<file path="src/rtl/serial_mag_comparator_pkg.sv">
// Shared types for the serial magnitude comparator: FSM state encoding and
// the one-hot greater/equal/less result record.
package cmp_pkg;

  typedef enum logic [1:0] {
    IDLE = 2'd0,
    SCAN = 2'd1,
    DONE = 2'd2
  } cmp_state_t;

  typedef struct packed {
    logic g;
    logic e;
    logic l;
  } cmp_res_t;

  localparam cmp_res_t RES_NONE  = '{g: 1'b0, e: 1'b0, l: 1'b0};
  localparam cmp_res_t RES_EQUAL = '{g: 1'b0, e: 1'b1, l: 1'b0};

  // Result for a slice known to differ: exactly one of gt/lt is set.
  function automatic cmp_res_t res_from_slice(input logic gt, input logic lt);
    cmp_res_t r;
    r.g = gt;
    r.e = 1'b0;
    r.l = lt;
    return r;
  endfunction

endpackage : cmp_pkg

</file>
<file path="src/rtl/serial_mag_comparator_slice_cmp.sv">
// Combinational unsigned compare of one DIGIT-bit slice; gt=lt=0 means equal.
module slice_cmp #(
  parameter int DIGIT = 4
) (
  input  logic [DIGIT-1:0] x,
  input  logic [DIGIT-1:0] y,
  output logic             gt,
  output logic             lt
);

  assign gt = (x > y);
  assign lt = (x < y);

endmodule : slice_cmp

</file>
<file path="src/rtl/serial_mag_comparator.sv">
// Multi-cycle magnitude comparator: scans DIGIT-bit slices MSB-first, stops at
// the first differing slice and returns one-hot g/e/l via valid/ready.
module serial_mag_comparator
  import cmp_pkg::*;
#(
  parameter int WIDTH = 16,
  parameter int DIGIT = 4
) (
  input  logic             clk,
  input  logic             rst_n,
  input  logic             in_valid,
  output logic             in_ready,
  input  logic [WIDTH-1:0] a,
  input  logic [WIDTH-1:0] b,
  input  logic             signed_mode,
  output logic             out_valid,
  input  logic             out_ready,
  output logic             g,
  output logic             e,
  output logic             l
);

  localparam int N     = WIDTH / DIGIT;
  localparam int IDX_W = (N > 1) ? $clog2(N) : 1;
  localparam logic [IDX_W-1:0] IDX_TOP = IDX_W'(N - 1);

  generate
    if ((WIDTH % DIGIT) != 0 || WIDTH < DIGIT) begin : g_bad_params
      $error("serial_mag_comparator: WIDTH must be a non-zero multiple of DIGIT");
    end
  endgenerate

  cmp_state_t       state_q, state_d;
  logic [WIDTH-1:0] a_q, a_d;
  logic [WIDTH-1:0] b_q, b_d;
  logic             mode_q, mode_d;
  logic [IDX_W-1:0] idx_q, idx_d;
  cmp_res_t         res_q, res_d;
  logic             out_valid_q, out_valid_d;

  logic [DIGIT-1:0] slice_x, slice_y;
  logic             slice_gt, slice_lt;

  // Slice mux. In signed mode flipping the sign bit maps two's-complement
  // order onto unsigned order; it only matters in the top slice.
  always_comb begin
    // NOTE: every combinational output gets a default first so no path leaves it unassigned (no latch).
    slice_x = '0;
    slice_y = '0;
    for (int i = 0; i < N; i++) begin
      if (idx_q == IDX_W'(i)) begin
        slice_x = a_q[i*DIGIT +: DIGIT];
        slice_y = b_q[i*DIGIT +: DIGIT];
      end
    end
    if (mode_q && (idx_q == IDX_TOP)) begin
      slice_x[DIGIT-1] = ~slice_x[DIGIT-1];
      slice_y[DIGIT-1] = ~slice_y[DIGIT-1];
    end
  end

  slice_cmp #(.DIGIT(DIGIT)) u_slice_cmp (
    .x  (slice_x),
    .y  (slice_y),
    .gt (slice_gt),
    .lt (slice_lt)
  );

  always_comb begin
    state_d     = state_q;
    a_d         = a_q;
    b_d         = b_q;
    mode_d      = mode_q;
    idx_d       = idx_q;
    res_d       = res_q;
    out_valid_d = out_valid_q;

    unique case (state_q)
      IDLE: begin
        if (in_valid) begin
          a_d     = a;
          b_d     = b;
          mode_d  = signed_mode;
          idx_d   = IDX_TOP;
          state_d = SCAN;
        end
      end
      SCAN: begin
        if (slice_gt || slice_lt) begin
          res_d       = res_from_slice(slice_gt, slice_lt);
          out_valid_d = 1'b1;
          state_d     = DONE;
        end else if (idx_q == '0) begin
          res_d       = RES_EQUAL;
          out_valid_d = 1'b1;
          state_d     = DONE;
        end else begin
          idx_d = idx_q - IDX_W'(1);
        end
      end
      DONE: begin
        if (out_ready) begin
          res_d       = RES_NONE;
          out_valid_d = 1'b0;
          state_d     = IDLE;
        end
      end
      default: begin
        state_d     = IDLE;
        res_d       = RES_NONE;
        out_valid_d = 1'b0;
      end
    endcase
  end

  // NOTE: the operand registers are plain flops, not a memory, so they reset to 0 with everything else.
  always_ff @(posedge clk or negedge rst_n) begin
    if (!rst_n) begin
      state_q     <= IDLE;
      a_q         <= '0;
      b_q         <= '0;
      mode_q      <= 1'b0;
      idx_q       <= IDX_TOP;
      res_q       <= RES_NONE;
      out_valid_q <= 1'b0;
    end else begin
      // NOTE: non-blocking assignments so every register samples pre-edge values.
      state_q     <= state_d;
      a_q         <= a_d;
      b_q         <= b_d;
      mode_q      <= mode_d;
      idx_q       <= idx_d;
      res_q       <= res_d;
      out_valid_q <= out_valid_d;
    end
  end

  assign in_ready  = (state_q == IDLE);
  assign out_valid = out_valid_q;
  assign g         = res_q.g;
  assign e         = res_q.e;
  assign l         = res_q.l;

endmodule : serial_mag_comparator
</file>
<file path="config.mk">
export PLATFORM = ihp-sg13g2
export DESIGN_NAME = serial_mag_comparator
export DESIGN_NICKNAME = d
export VERILOG_FILES = /design/src/rtl/serial_mag_comparator_pkg.sv /design/src/rtl/serial_mag_comparator_slice_cmp.sv /design/src/rtl/serial_mag_comparator.sv
export SDC_FILE = /design/constraint.sdc
export NUM_CORES = 1
export LEC_CHECK = 0
export ABC_AREA = 0
export BUFFER_PORTS_ARGS = -buffer_cell sg13g2_buf_2
export CAP_MARGIN = 25
export CORE_MARGIN = 24
export CORE_UTILIZATION = 35
export CTS_CLUSTER_DIAMETER = 30
export DETAILED_ROUTE_END_ITERATION = 7
export PLACE_DENSITY_LB_ADDON = 0.25
export RECOVER_POWER = 25
export SLEW_MARGIN = 0
export SYNTH_ARGS = -nofsm -noshare
export SYNTH_HDL_FRONTEND = slang
export SYNTH_SLANG_ARGS = --single-unit
</file>
<file path="constraint.sdc">
create_clock -name clk -period 3 [get_ports clk]
set_clock_uncertainty 0.15 [all_clocks]
set_input_delay 0.3 -clock clk [delete_from_list [all_inputs] [get_ports clk]]
set_output_delay 0.3 -clock clk [all_outputs]
set_load 0.02 [all_outputs]
</file>
==> summary.md, run 1 <==
| Metric | Value |
|---|---|
| Final period utilization | 0.626 |
| Peak supply drop | between 4 and 5 mV |
| Routed WL per cell | 30.3 µm |
| Yosys warns | 1 |
| Std-Cell Rows | 26 |
| CTS H-tree depth | 3 |
| #FFs+latches synth | 41 |
| Pleak | 0.391 µW |
| F_max | between 500 and 600 MHz |
| Nets | between 200 and 250 |
| RSZ-0062 raised after global routing | false |
| Number of global-route vias before repair | 1443 |
| Reg2reg path depth | 7 |
| # IOs | 42 |
| Drt first pass iters | 4 |
| Global-route wire length before repair | 9.99 mm |
| DRT Wirelength | 6.48 mm |
| Main area contributors after synthesis | dfrbpq_1 (55%), mux2_1 (16%), mux4_1 (8.3%) |
| Post-route minimum period | between 1.5 and 2 ns |
| Setup violators final | 0 |
| Syn Nets | 189 |
| Overall routing resource usage | 0.0422 |
| Synthesis-to-finish area growth | 12.3% |
| Synthesized area | 0.00367 mm² |
| Comb pwr share | 0.282 |
| Final hold violations | 0 |
| # Taps | 0 |
| Full die area | 0.0226 mm² |
| Seq/Total Area, Yosys | 0.548 |
| Chip Width | 150 µm |
| DR iter-0 viols | 67 |
| Worst-Margin Slew | approximately 0.35 ns |
| Critical Path Source Type | register |
| Clk slew on worst S/H paths | 0.05 ns |
| Setup Fix Bufs, Post-CTS | 0 |
| Overflow after GRT | 0 |
| Max-capacitance violation count | 0 |
| Worst Hold Launch | b[14] |
| DR DRC count | 0 |
| Count of cell types in the netlist | 23 |
| Via count | 1314 |
| Pre-CTS setup slack | 1.15 ns |
| Max-fanout violation count | 0 |
| Routed Antenna Nets | 0 |
| Pwr dens | 482 mW/mm² |
| Port Buffers | 41 |
| R2R Path Start | idx_q[0] |
| WP data arrival | 1.84 ns |
| Data required, critical path | 2.96 ns |
| Critical Path Fanout Max | 8 |
| Drt via density | 6.14 |
| Hold Buf Count CTS | 0 |
| Post-Synthesis Cells | 152 |
| CTS tree | done |
| Clock Latency Late Sink | around 0.23 ns |
| Clock buffer depth | 2 |
| Status | completed |
| Area leader, netlist | dfrbpq_1 |
| WS Path Type | reg2reg |
| HP Class | in2reg |
| Die Y | 150 µm |
| Synth top area share | 0.548 |
| Root buffer cell | buf_4 |
| Hold EP | b_q[14] |
| Global placer's final weighted congestion | 0.519 |
| Clk network pwr share | 0.123 |
| Ant. Diodes | 0 |
| FF-to-FF setup slack | 1.12 ns |
| Max-slew headroom | 0.859 |
| Worst setup margin | 1.12 ns |
| # clock sinks | around 40 |
| Fraction of layout cells with a size suffix above 1 | 0.234 |
| Flop pwr share | 0.595 |
| Initial antenna violation count | 0 |
| Worst Setup End Kind | register |
| Starting density of the core | 0.365 |
| Switch share | 0.233 |
| Largest net degree at the start of global routing | 9 |
| Pint | about 1500 µW |
| CORE AREA | 0.0100 mm² |
| CTS resizes | 0 |
| Post-DP HPWL | 5.25 mm |
| NetSw | about 460 µW |
| Mapped Avg Cell Area | around 24 µm² |
| Slew Viols, Final | 0 |
| Critical R2R Capture | idx_q[0] |
| Setup TNS | 0 ns |
| Total CTS buffers | 9 |
| Hold Path Depth | 2 |
metrics by stage:
step	util	area, µm²	hold slack [ns]	power (µW)	std cells
2_1_floorplan	-	3670	0.149	1620	152
3_3_place_gp	0.393	3950	0.136	1740	198
3_5_place_dp	0.393	3950	0.138	1760	198
4_1_cts	0.410	4120	0.0948	2010	214
5_1_grt	0.410	4120	0.0774	2100	214
6_report	0.410	4120	0.108	1990	214
critical path: stages (launching register included):
cell	delay, ns
dfrbpq_1	0.37
buf_1	0.22
mux4_1	0.20
xnor2_1	0.10
nand4_1	0.34
nand2b_2	0.22
a21oi_1	0.09
o21ai_1	0.06
synth_stat cells:
cell type	number
dfrbpq_1	41
mux2_1	33
o21ai_1	10
mux4_1	8
a21oi_1	6
nand2_1	6
nor2_1	6
nand2b_1	5
buf_1	4
inv_1	4
nand3_1	4
xnor2_1	4
nand3b_1	3
nand4_1	3
nor3_1	3
and2_1	2
buf_16	2
buf_4	2
buf_8	2
and3_1	1
nand2b_2	1
nor2b_1	1
nor4_1	1
cells by family (layout without fill, tap and decap cells):
group | after synthesis | after routing | synth area share
AND/OR/NAND/NOR | 36 | 36 | 0.0906
flip-flops | 41 | 41 | 0.548
AO/OA/AOI/OAI | 16 | 16 | 0.0396
multiplexers | 41 | 41 | 0.247
buffers and inverters | 14 | 76 | 0.0594
XOR/XNOR | 4 | 4 | 0.0158
power groups by stage:
stage | clock, µW | sequential [µW] | combinational (µW)
5_1_grt | 277 | 1210 | 614
2_1_floorplan | 0 | 1160 | 465
4_1_cts | 254 | 1190 | 563
6_report | 244 | 1180 | 559
3_3_place_gp | 0 | 1200 | 543
3_5_place_dp | 0 | 1200 | 559
registers in the layout, indices dropped and copies added, names as in the netlist:
name       count
state_q        2
a_q           16
idx_q          2
e              1
mode_q         1
l              1
out_valid      1
b_q           16
g              1
routing by layer:
layer | part of all wire | routed length, µm | global-route usage | up-vias
Metal1 | - | - | - | 707
Metal2 | 0.51 | 3320 | 0.0990 | 599
Metal3 | 0.48 | 3120 | 0.0727 | 8
Metal4 | 0.0057 | 37 | 0 | 0
Metal5 | 0 | 0 | 0 | -
how the worst max path moves through the flow:
stage	startpoint	end	slack, ns	cells after the start
2_1_floorplan	idx_q[1]	out_valid	1.59	9
3_3_place_gp	idx_q[0]	out_valid	1.20	7
3_5_place_dp	idx_q[0]	idx_q[0]	1.15	7
4_1_cts	idx_q[0]	idx_q[0]	1.13	7
5_1_grt	idx_q[0]	idx_q[0]	0.99	7
6_report	idx_q[0]	idx_q[0]	1.12	7
final cells by class:
class,count,area (µm²)
clock buffer,9,131
sequential,41,2010
timing repair buffer,56,479
fill,619,5930
clock inverter,7,38.1
multi-input combinational,97,1440
inverter,4,21.8
placed cells by master (no fill, tap or decap), types with 5 or more instances in the layout:
cell      count
a21oi_1       6
mux4_1        8
dfrbpq_1     41
buf_2        40
inv_1        11
o21ai_1      10
buf_4         9
buf_1        16
nand2b_1      5
mux2_1       33
nand2_1       6
nor2_1        6
Power figures use the tool's default switching activity.
==> run 2, diff against run 1 <==
clock period = 1.6 ns   (was 3 ns; I/O delays follow)
==> run 2 against run 1 <==
  * Via count grew 12%
  * Final cell count grew 21%
  * Sequential share of layout area shrank 7.0 points
  * Combinational power grew 110%
  * First-iteration DRC count grew 13%
  * Global-route usage grew 0.17 points
  * Sequential cell count is the same
  * Cell area grew 17%
  * Clock power grew 93%
  * Register-to-register slack lost 1.0 ns
==> summary.md, run 2 (synthesis results as in run 1) <==
| Metric | Value |
|---|---|
| Status | completed |
| Critical R2R Capture | out_valid |
| DR DRC count | 0 (unchanged) |
| CTS H-tree depth | 3 (unchanged) |
| Top Registers | a_q (16), b_q (16) |
| Worst Hold Launch | out_ready |
| Synthesis-to-finish area growth | 31.2% |
| F_max | 664 MHz (+25%) |
| FF-to-FF setup slack | 0.09 ns (-1.03 ns) |
| HP Class | in2reg |
| WS Path Type | reg2reg |
| Max-slew headroom | 0.907 (+0.0483) |
| Critical path's top delay family | buffers and inverters |
| Max-capacitance violation count | 0 (unchanged) |
| Drt via density | 5.67 (-7.7%) |
| Worst-Margin Slew | 0.233 ns (-0.121 ns) |
| Critical Path Source Type | register |
| Fraction of layout cells with a size suffix above 1 | 0.215 (-0.0183) |
| # clock sinks | 41 (unchanged) |
| Overflow after GRT | 0 (unchanged) |
| Area after DPL | 0.00403 mm² (+1.9%) |
| DRT Wirelength | 6.82 mm (+5.3%) |
| Port Buffers | 41 (unchanged) |
| Post-route minimum period | 1.51 ns (-0.371 ns) |
| Peak supply drop | 6.70 mV (+49%) |
| Overall routing resource usage | 0.0439 (+0.00167) |
| Initial antenna violation count | 0 (unchanged) |
| Final Non-Filler Cells | 260 (+21%) |
| Flop pwr share | 0.571 (-0.024) |
| Reg2reg path depth | 8 (+1) |
| Pint | 2950 µW (+94%) |
| Number of global-route vias before repair | 1671 (+16%) |
| Comb pwr share | 0.307 (+0.025) |
| Final instance area | 0.00481 mm² (+17%) |
| Chip Width | 150 µm (unchanged) |
| CORE AREA | 0.0100 mm² (unchanged) |
| Via count | 1473 (+12%) |
| Routed Antenna Nets | 0 (unchanged) |
| Most frequent cells in the layout | dfrbpq_1 (40), buf_2 (40), dlygate4sd3_1 (34) |
| Hold slack final | 0.0163 ns (-0.0914 ns) |
| Final hold violations | 0 (unchanged) |
| Switch share | 0.236 (+0.00339) |
| Clk network pwr share | 0.122 (about the same) |
| Global-route wire length before repair | 10.6 mm (+6.5%) |
| Nets | 292 (+19%) |
| Largest net degree at the start of global routing | 9 (unchanged) |
| Clk slew on worst S/H paths | 0.04 ns (about the same) |
| Root buffer cell | buf_4 |
| Hold EP | out_valid |
| Std-Cell Rows | 26 (unchanged) |
| Final period utilization | 0.941 (+0.315) |
| Layout Utilization | 0.479 (+0.0690) |
| Crit path buf inv count | 2 (+1) |
| Setup TNS | 0 ns (unchanged) |
| Die Y | 150 µm (unchanged) |
| Critical Path Fanout Max | 8 (unchanged) |
| Setup violators final | 0 (unchanged) |
| R2R Path Start | idx_q[0] |
| Pleak | 0.362 µW (-7.6%) |
| Drt first pass iters | 4 (unchanged) |
| Hold Path Depth | 4 (+2) |
| WP data arrival | 1.47 ns (-0.37 ns) |
| CTS tree | done |
| Starting density of the core | 0.365 (unchanged) |
| DR iter-0 viols | 76 (+13%) |
| Data required, critical path | 1.56 ns (-1.40 ns) |
| Dpl cells | 204 (+3.0%) |
| Worst path cell trace | buf_4, mux4_1, xnor2_1, nand4_1, buf_2, nand2b_2, a21oi_1, o21ai_1 |
| Global placer's final weighted congestion | 0.512 (-1.3%) |
| Max-fanout violation count | 0 (unchanged) |
| Ant. Diodes | 0 (unchanged) |
| Clock Latency Late Sink | 0.23 ns (about the same) |
| Slowest CP cell | mux4_1 |
| # Taps | 0 (unchanged) |
| Slew Viols, Final | 0 (unchanged) |
| Max incr delay on CP | 0.26 ns (-0.11 ns) |
| RSZ-0062 raised after global routing | false |
| Routed WL per cell | 26.2 µm (-13%) |
| Full die area | 0.0226 mm² (unchanged) |
| NetSw | 912 µW (+97%) |
| Post-DP HPWL | 5.27 mm (+0.35%) |
| Pwr dens | 802 mW/mm² (+66%) |
| Total CTS buffers | 9 (unchanged) |
| Worst Setup End Kind | register |
| Clock buffer depth | 2 (unchanged) |
| # IOs | 42 (unchanged) |
-- run 2: layer usage --
metal / part of all wire / track usage / wire [µm]
Metal2: 0.54 / 0.108 / 3660
Metal3: 0.46 / 0.0716 / 3160
Metal5: 0 / 0 / 0
Metal4: 0.0012 / 0 / 8
-- run 2: worst reg2reg max path: stages (launching register included) --
cell and delay [ns]:
dfrbpq_2 0.22, buf_4 0.13, mux4_1 0.26, xnor2_1 0.09, nand4_1 0.11, buf_2 0.13, nand2b_2 0.13, a21oi_1 0.09
o21ai_1 0.07
-- run 2: how the worst max path moves through the flow --
stage / start / endpoint / slack (ns) / depth (start not counted)
after floorplan: idx_q[1] / out_valid / 0.19 / 9
after global placement: idx_q[0] / out_valid / 0.09 / 8
after detailed placement: idx_q[0] / out_valid / 0.04 / 8
after CTS: idx_q[0] / out_valid / 0.02 / 8
after global routing: idx_q[1] / idx_q[0] / 0.01 / 8
final: idx_q[0] / out_valid / 0.09 / 8
-- run 2: cell type report --
class,instances,area (µm²)
repair buffers,102,1160
clock inverters,7,38.1
inverters,4,21.8
clock buffers,9,131
multi-input cells,97,1450
flip-flops and latches,41,2010
fillers,581,5240
-- run 2: what timing repair did --
action / 4_1_cts / 5_1_grt
endpoints found under the hold margin: 33 / 1
gates resized for setup: 0 / 4
hold buffers: 33 / 1
setup buffers: 0 / 6
setup endpoints to repair: 0 / 7
-- run 2: through the flow --
stage / total power, µW / setup slack [ns]
6_report: 3860 / 0.0944
5_1_grt: 4070 / 0.00961
4_1_cts: 3840 / 0.0191
3_5_place_dp: 3310 / 0.0371
3_3_place_gp: 3300 / 0.0889
2_1_floorplan: 3040 / 0.194
-- run 2: power by group through the flow --
stage	Sequential (µW)	Combinational, µW	Clock (µW)
2_1_floorplan	2170	873	0
3_3_place_gp	2250	1050	0
6_report	2200	1180	471
5_1_grt	2250	1290	531
3_5_place_dp	2230	1080	0
4_1_cts	2210	1140	479
==> run 3, diff against run 2 <==
CTS_BUF_LIST = sg13g2_buf_8   (was default)
RECOVER_POWER = 50   (was 25)
==> run 3 against run 2 <==
  * Combinational power down 4%
  * Clock power up 51%
  * Sequential cell count stayed put
  * Critical path depth unchanged
  * Total power is 5.0% higher
  * Largest power group unchanged
  * First-iteration DRC count is 16% lower
  * Worst hold slack better by 0.0096 ns
  * Die area unchanged
  * Maximum frequency hardly changed
==> summary.md, run 3 (synthesis results as in run 1) <==
| Metric | Value |
|---|---|
| Overall routing resource usage | 0.0431 (-0.000766) |
| Hold EP | b_q[13] |
| Setup TNS | 0 ns (unchanged) |
| DR DRC count | 0 (unchanged) |
| Pwr Total | 4050 µW (+5.0%) |
| Synthesis-to-finish area growth | 18.3% |
| Via count | 1357 (-7.9%) |
| Nets | 258 (-12%) |
| # clock sinks | 41 (unchanged) |
| Hold Path Depth | 2 (-2) |
| WP data arrival | 1.41 ns (-0.06 ns) |
| Total CTS buffers | 9 (unchanged) |
| Worst Hold Launch | b[13] |
| Clock buffer depth | 2 (unchanged) |
| Largest net degree at the start of global routing | 9 (unchanged) |
| CORE AREA | 0.0100 mm² (unchanged) |
| Clock Latency Late Sink | 0.17 ns (-0.06 ns) |
| F_max | 665 MHz (about the same) |
| Worst Setup End Kind | register |
| HP Class | in2reg |
| Starting density of the core | 0.365 (unchanged) |
| Pleak | 0.381 µW (+5.3%) |
| Full die area | 0.0226 mm² (unchanged) |
| Ant. Diodes | 0 (unchanged) |
| Final hold violations | 0 (unchanged) |
| Port Buffers | 41 (unchanged) |
| RSZ-0062 raised after global routing | false |
| DR iter-0 viols | 64 (-16%) |
| Root buffer cell | buf_8 |
| Drt first pass iters | 4 (unchanged) |
| Clk slew on worst S/H paths | 0.03 ns (about the same) |
| Die Y | 150 µm (unchanged) |
| Post-DP HPWL | 5.27 mm (unchanged) |
| Drt via density | 6.00 (+6.0%) |
| Max-slew headroom | 0.906 (about the same) |
| Peak supply drop | 5.08 mV (-24%) |
| DRT Wirelength | 6.58 mm (-3.5%) |
| Status | completed |
| Global placer's final weighted congestion | 0.512 (unchanged) |
| Post-route minimum period | 1.50 ns (-0.00111 ns) |
| Most common cell after layout, fill and taps aside | dfrbpq_1 |
| Max-fanout violation count | 0 (unchanged) |
| Reg2reg path depth | 8 (unchanged) |
| Fraction of layout cells with a size suffix above 1 | 0.243 (+0.0280) |
| Critical Path Source Type | register |
| Setup violators final | 0 (unchanged) |
| CTS tree | done |
| FF-to-FF setup slack | 0.1 ns (about the same) |
| Critical Path Fanout Max | 8 (unchanged) |
| # Taps | 0 (unchanged) |
| Most frequent cells in the layout | dfrbpq_1 (40), buf_2 (39), mux2_1 (33) |
| Top Registers | a_q (16), b_q (16) |
| Routed WL per cell | 29.1 µm (+11%) |
| Chip Width | 150 µm (unchanged) |
| R2R Path Start | idx_q[1] |
| Routed Antenna Nets | 0 (unchanged) |
| Std-Cell Rows | 26 (unchanged) |
| Overflow after GRT | 0 (unchanged) |
| Slew Viols, Final | 0 (unchanged) |
| # IOs | 42 (unchanged) |
| Worst-Margin Slew | 0.235 ns (+0.00150 ns) |
| Data required, critical path | 1.50 ns (-0.06 ns) |
| Area after DPL | 0.00403 mm² (unchanged) |
| WS Path Type | reg2reg |
| CTS H-tree depth | 3 (unchanged) |
| Pwr dens | 935 mW/mm² (+17%) |
| Initial antenna violation count | 0 (unchanged) |
| Worst setup startpoint | idx_q[1] |
| Final period utilization | 0.940 (about the same) |
| Final instance area | 0.00433 mm² (-9.9%) |
| Max-capacitance violation count | 0 (unchanged) |
| Number of global-route vias before repair | 1532 (-8.3%) |
| Critical R2R Capture | out_valid |
| Global-route wire length before repair | 10.1 mm (-4.9%) |
[run 3: per-layer routing]
layer / track usage / vias up / routed length, µm
Metal1: - / 732 / -
Metal2: 0.103 / 619 / 3370
Metal3: 0.0728 / 6 / 3140
Metal4: 0 / 0 / 70
Metal5: 0 / - / 0
[run 3: power breakdown]
group	total (µW)	switching [µW]	internal, µW
combinational	1130	478	650
clock	713	286	426
sequential	2210	175	2040
total	4050	939	3110
[run 3: final cells by class]
class	count	area, µm²
timing repair buffer	68	602
multi-input combinational	97	1450
inverter	4	21.8
clock buffer	9	212
clock inverter	7	38.1
fill	617	5710
sequential	41	2010
[run 3: how the worst max path moves through the flow]
stage	cells after the start	to	slack, ns
detailed placement	8	out_valid	0.04
global placement	8	out_valid	0.09
floorplan	9	out_valid	0.19
global route	8	idx_q[0]	0.01
finish	8	out_valid	0.1
CTS	8	out_valid	0.02
[run 3: through the flow]
stage / setup WS [ns] / util / hold WS (ns) / std cells
2_1_floorplan: 0.194 / - / 0.107 / 152
3_3_place_gp: 0.0889 / 0.401 / 0.139 / 204
6_report: 0.0955 / 0.431 / 0.0259 / 226
3_5_place_dp: 0.0371 / 0.401 / 0.147 / 204
4_1_cts: 0.0226 / 0.426 / 0.0139 / 220
5_1_grt: 0.0116 / 0.431 / 0.00766 / 226
[run 3: critical path, stage by stage (launching register included)]
cell and delay, ns:
dfrbpq_1 0.18, buf_2 0.13, mux4_1 0.28, xnor2_1 0.09, nand4_1 0.12, buf_2 0.14, nand2b_2 0.13, a21oi_1 0.09
o21ai_1 0.07
[run 3: what timing repair did]
action,4_1_cts,5_1_grt
hold buffers,0,0
gates resized for setup,0,4
endpoints found under the setup margin,0,7
setup buffers,0,6
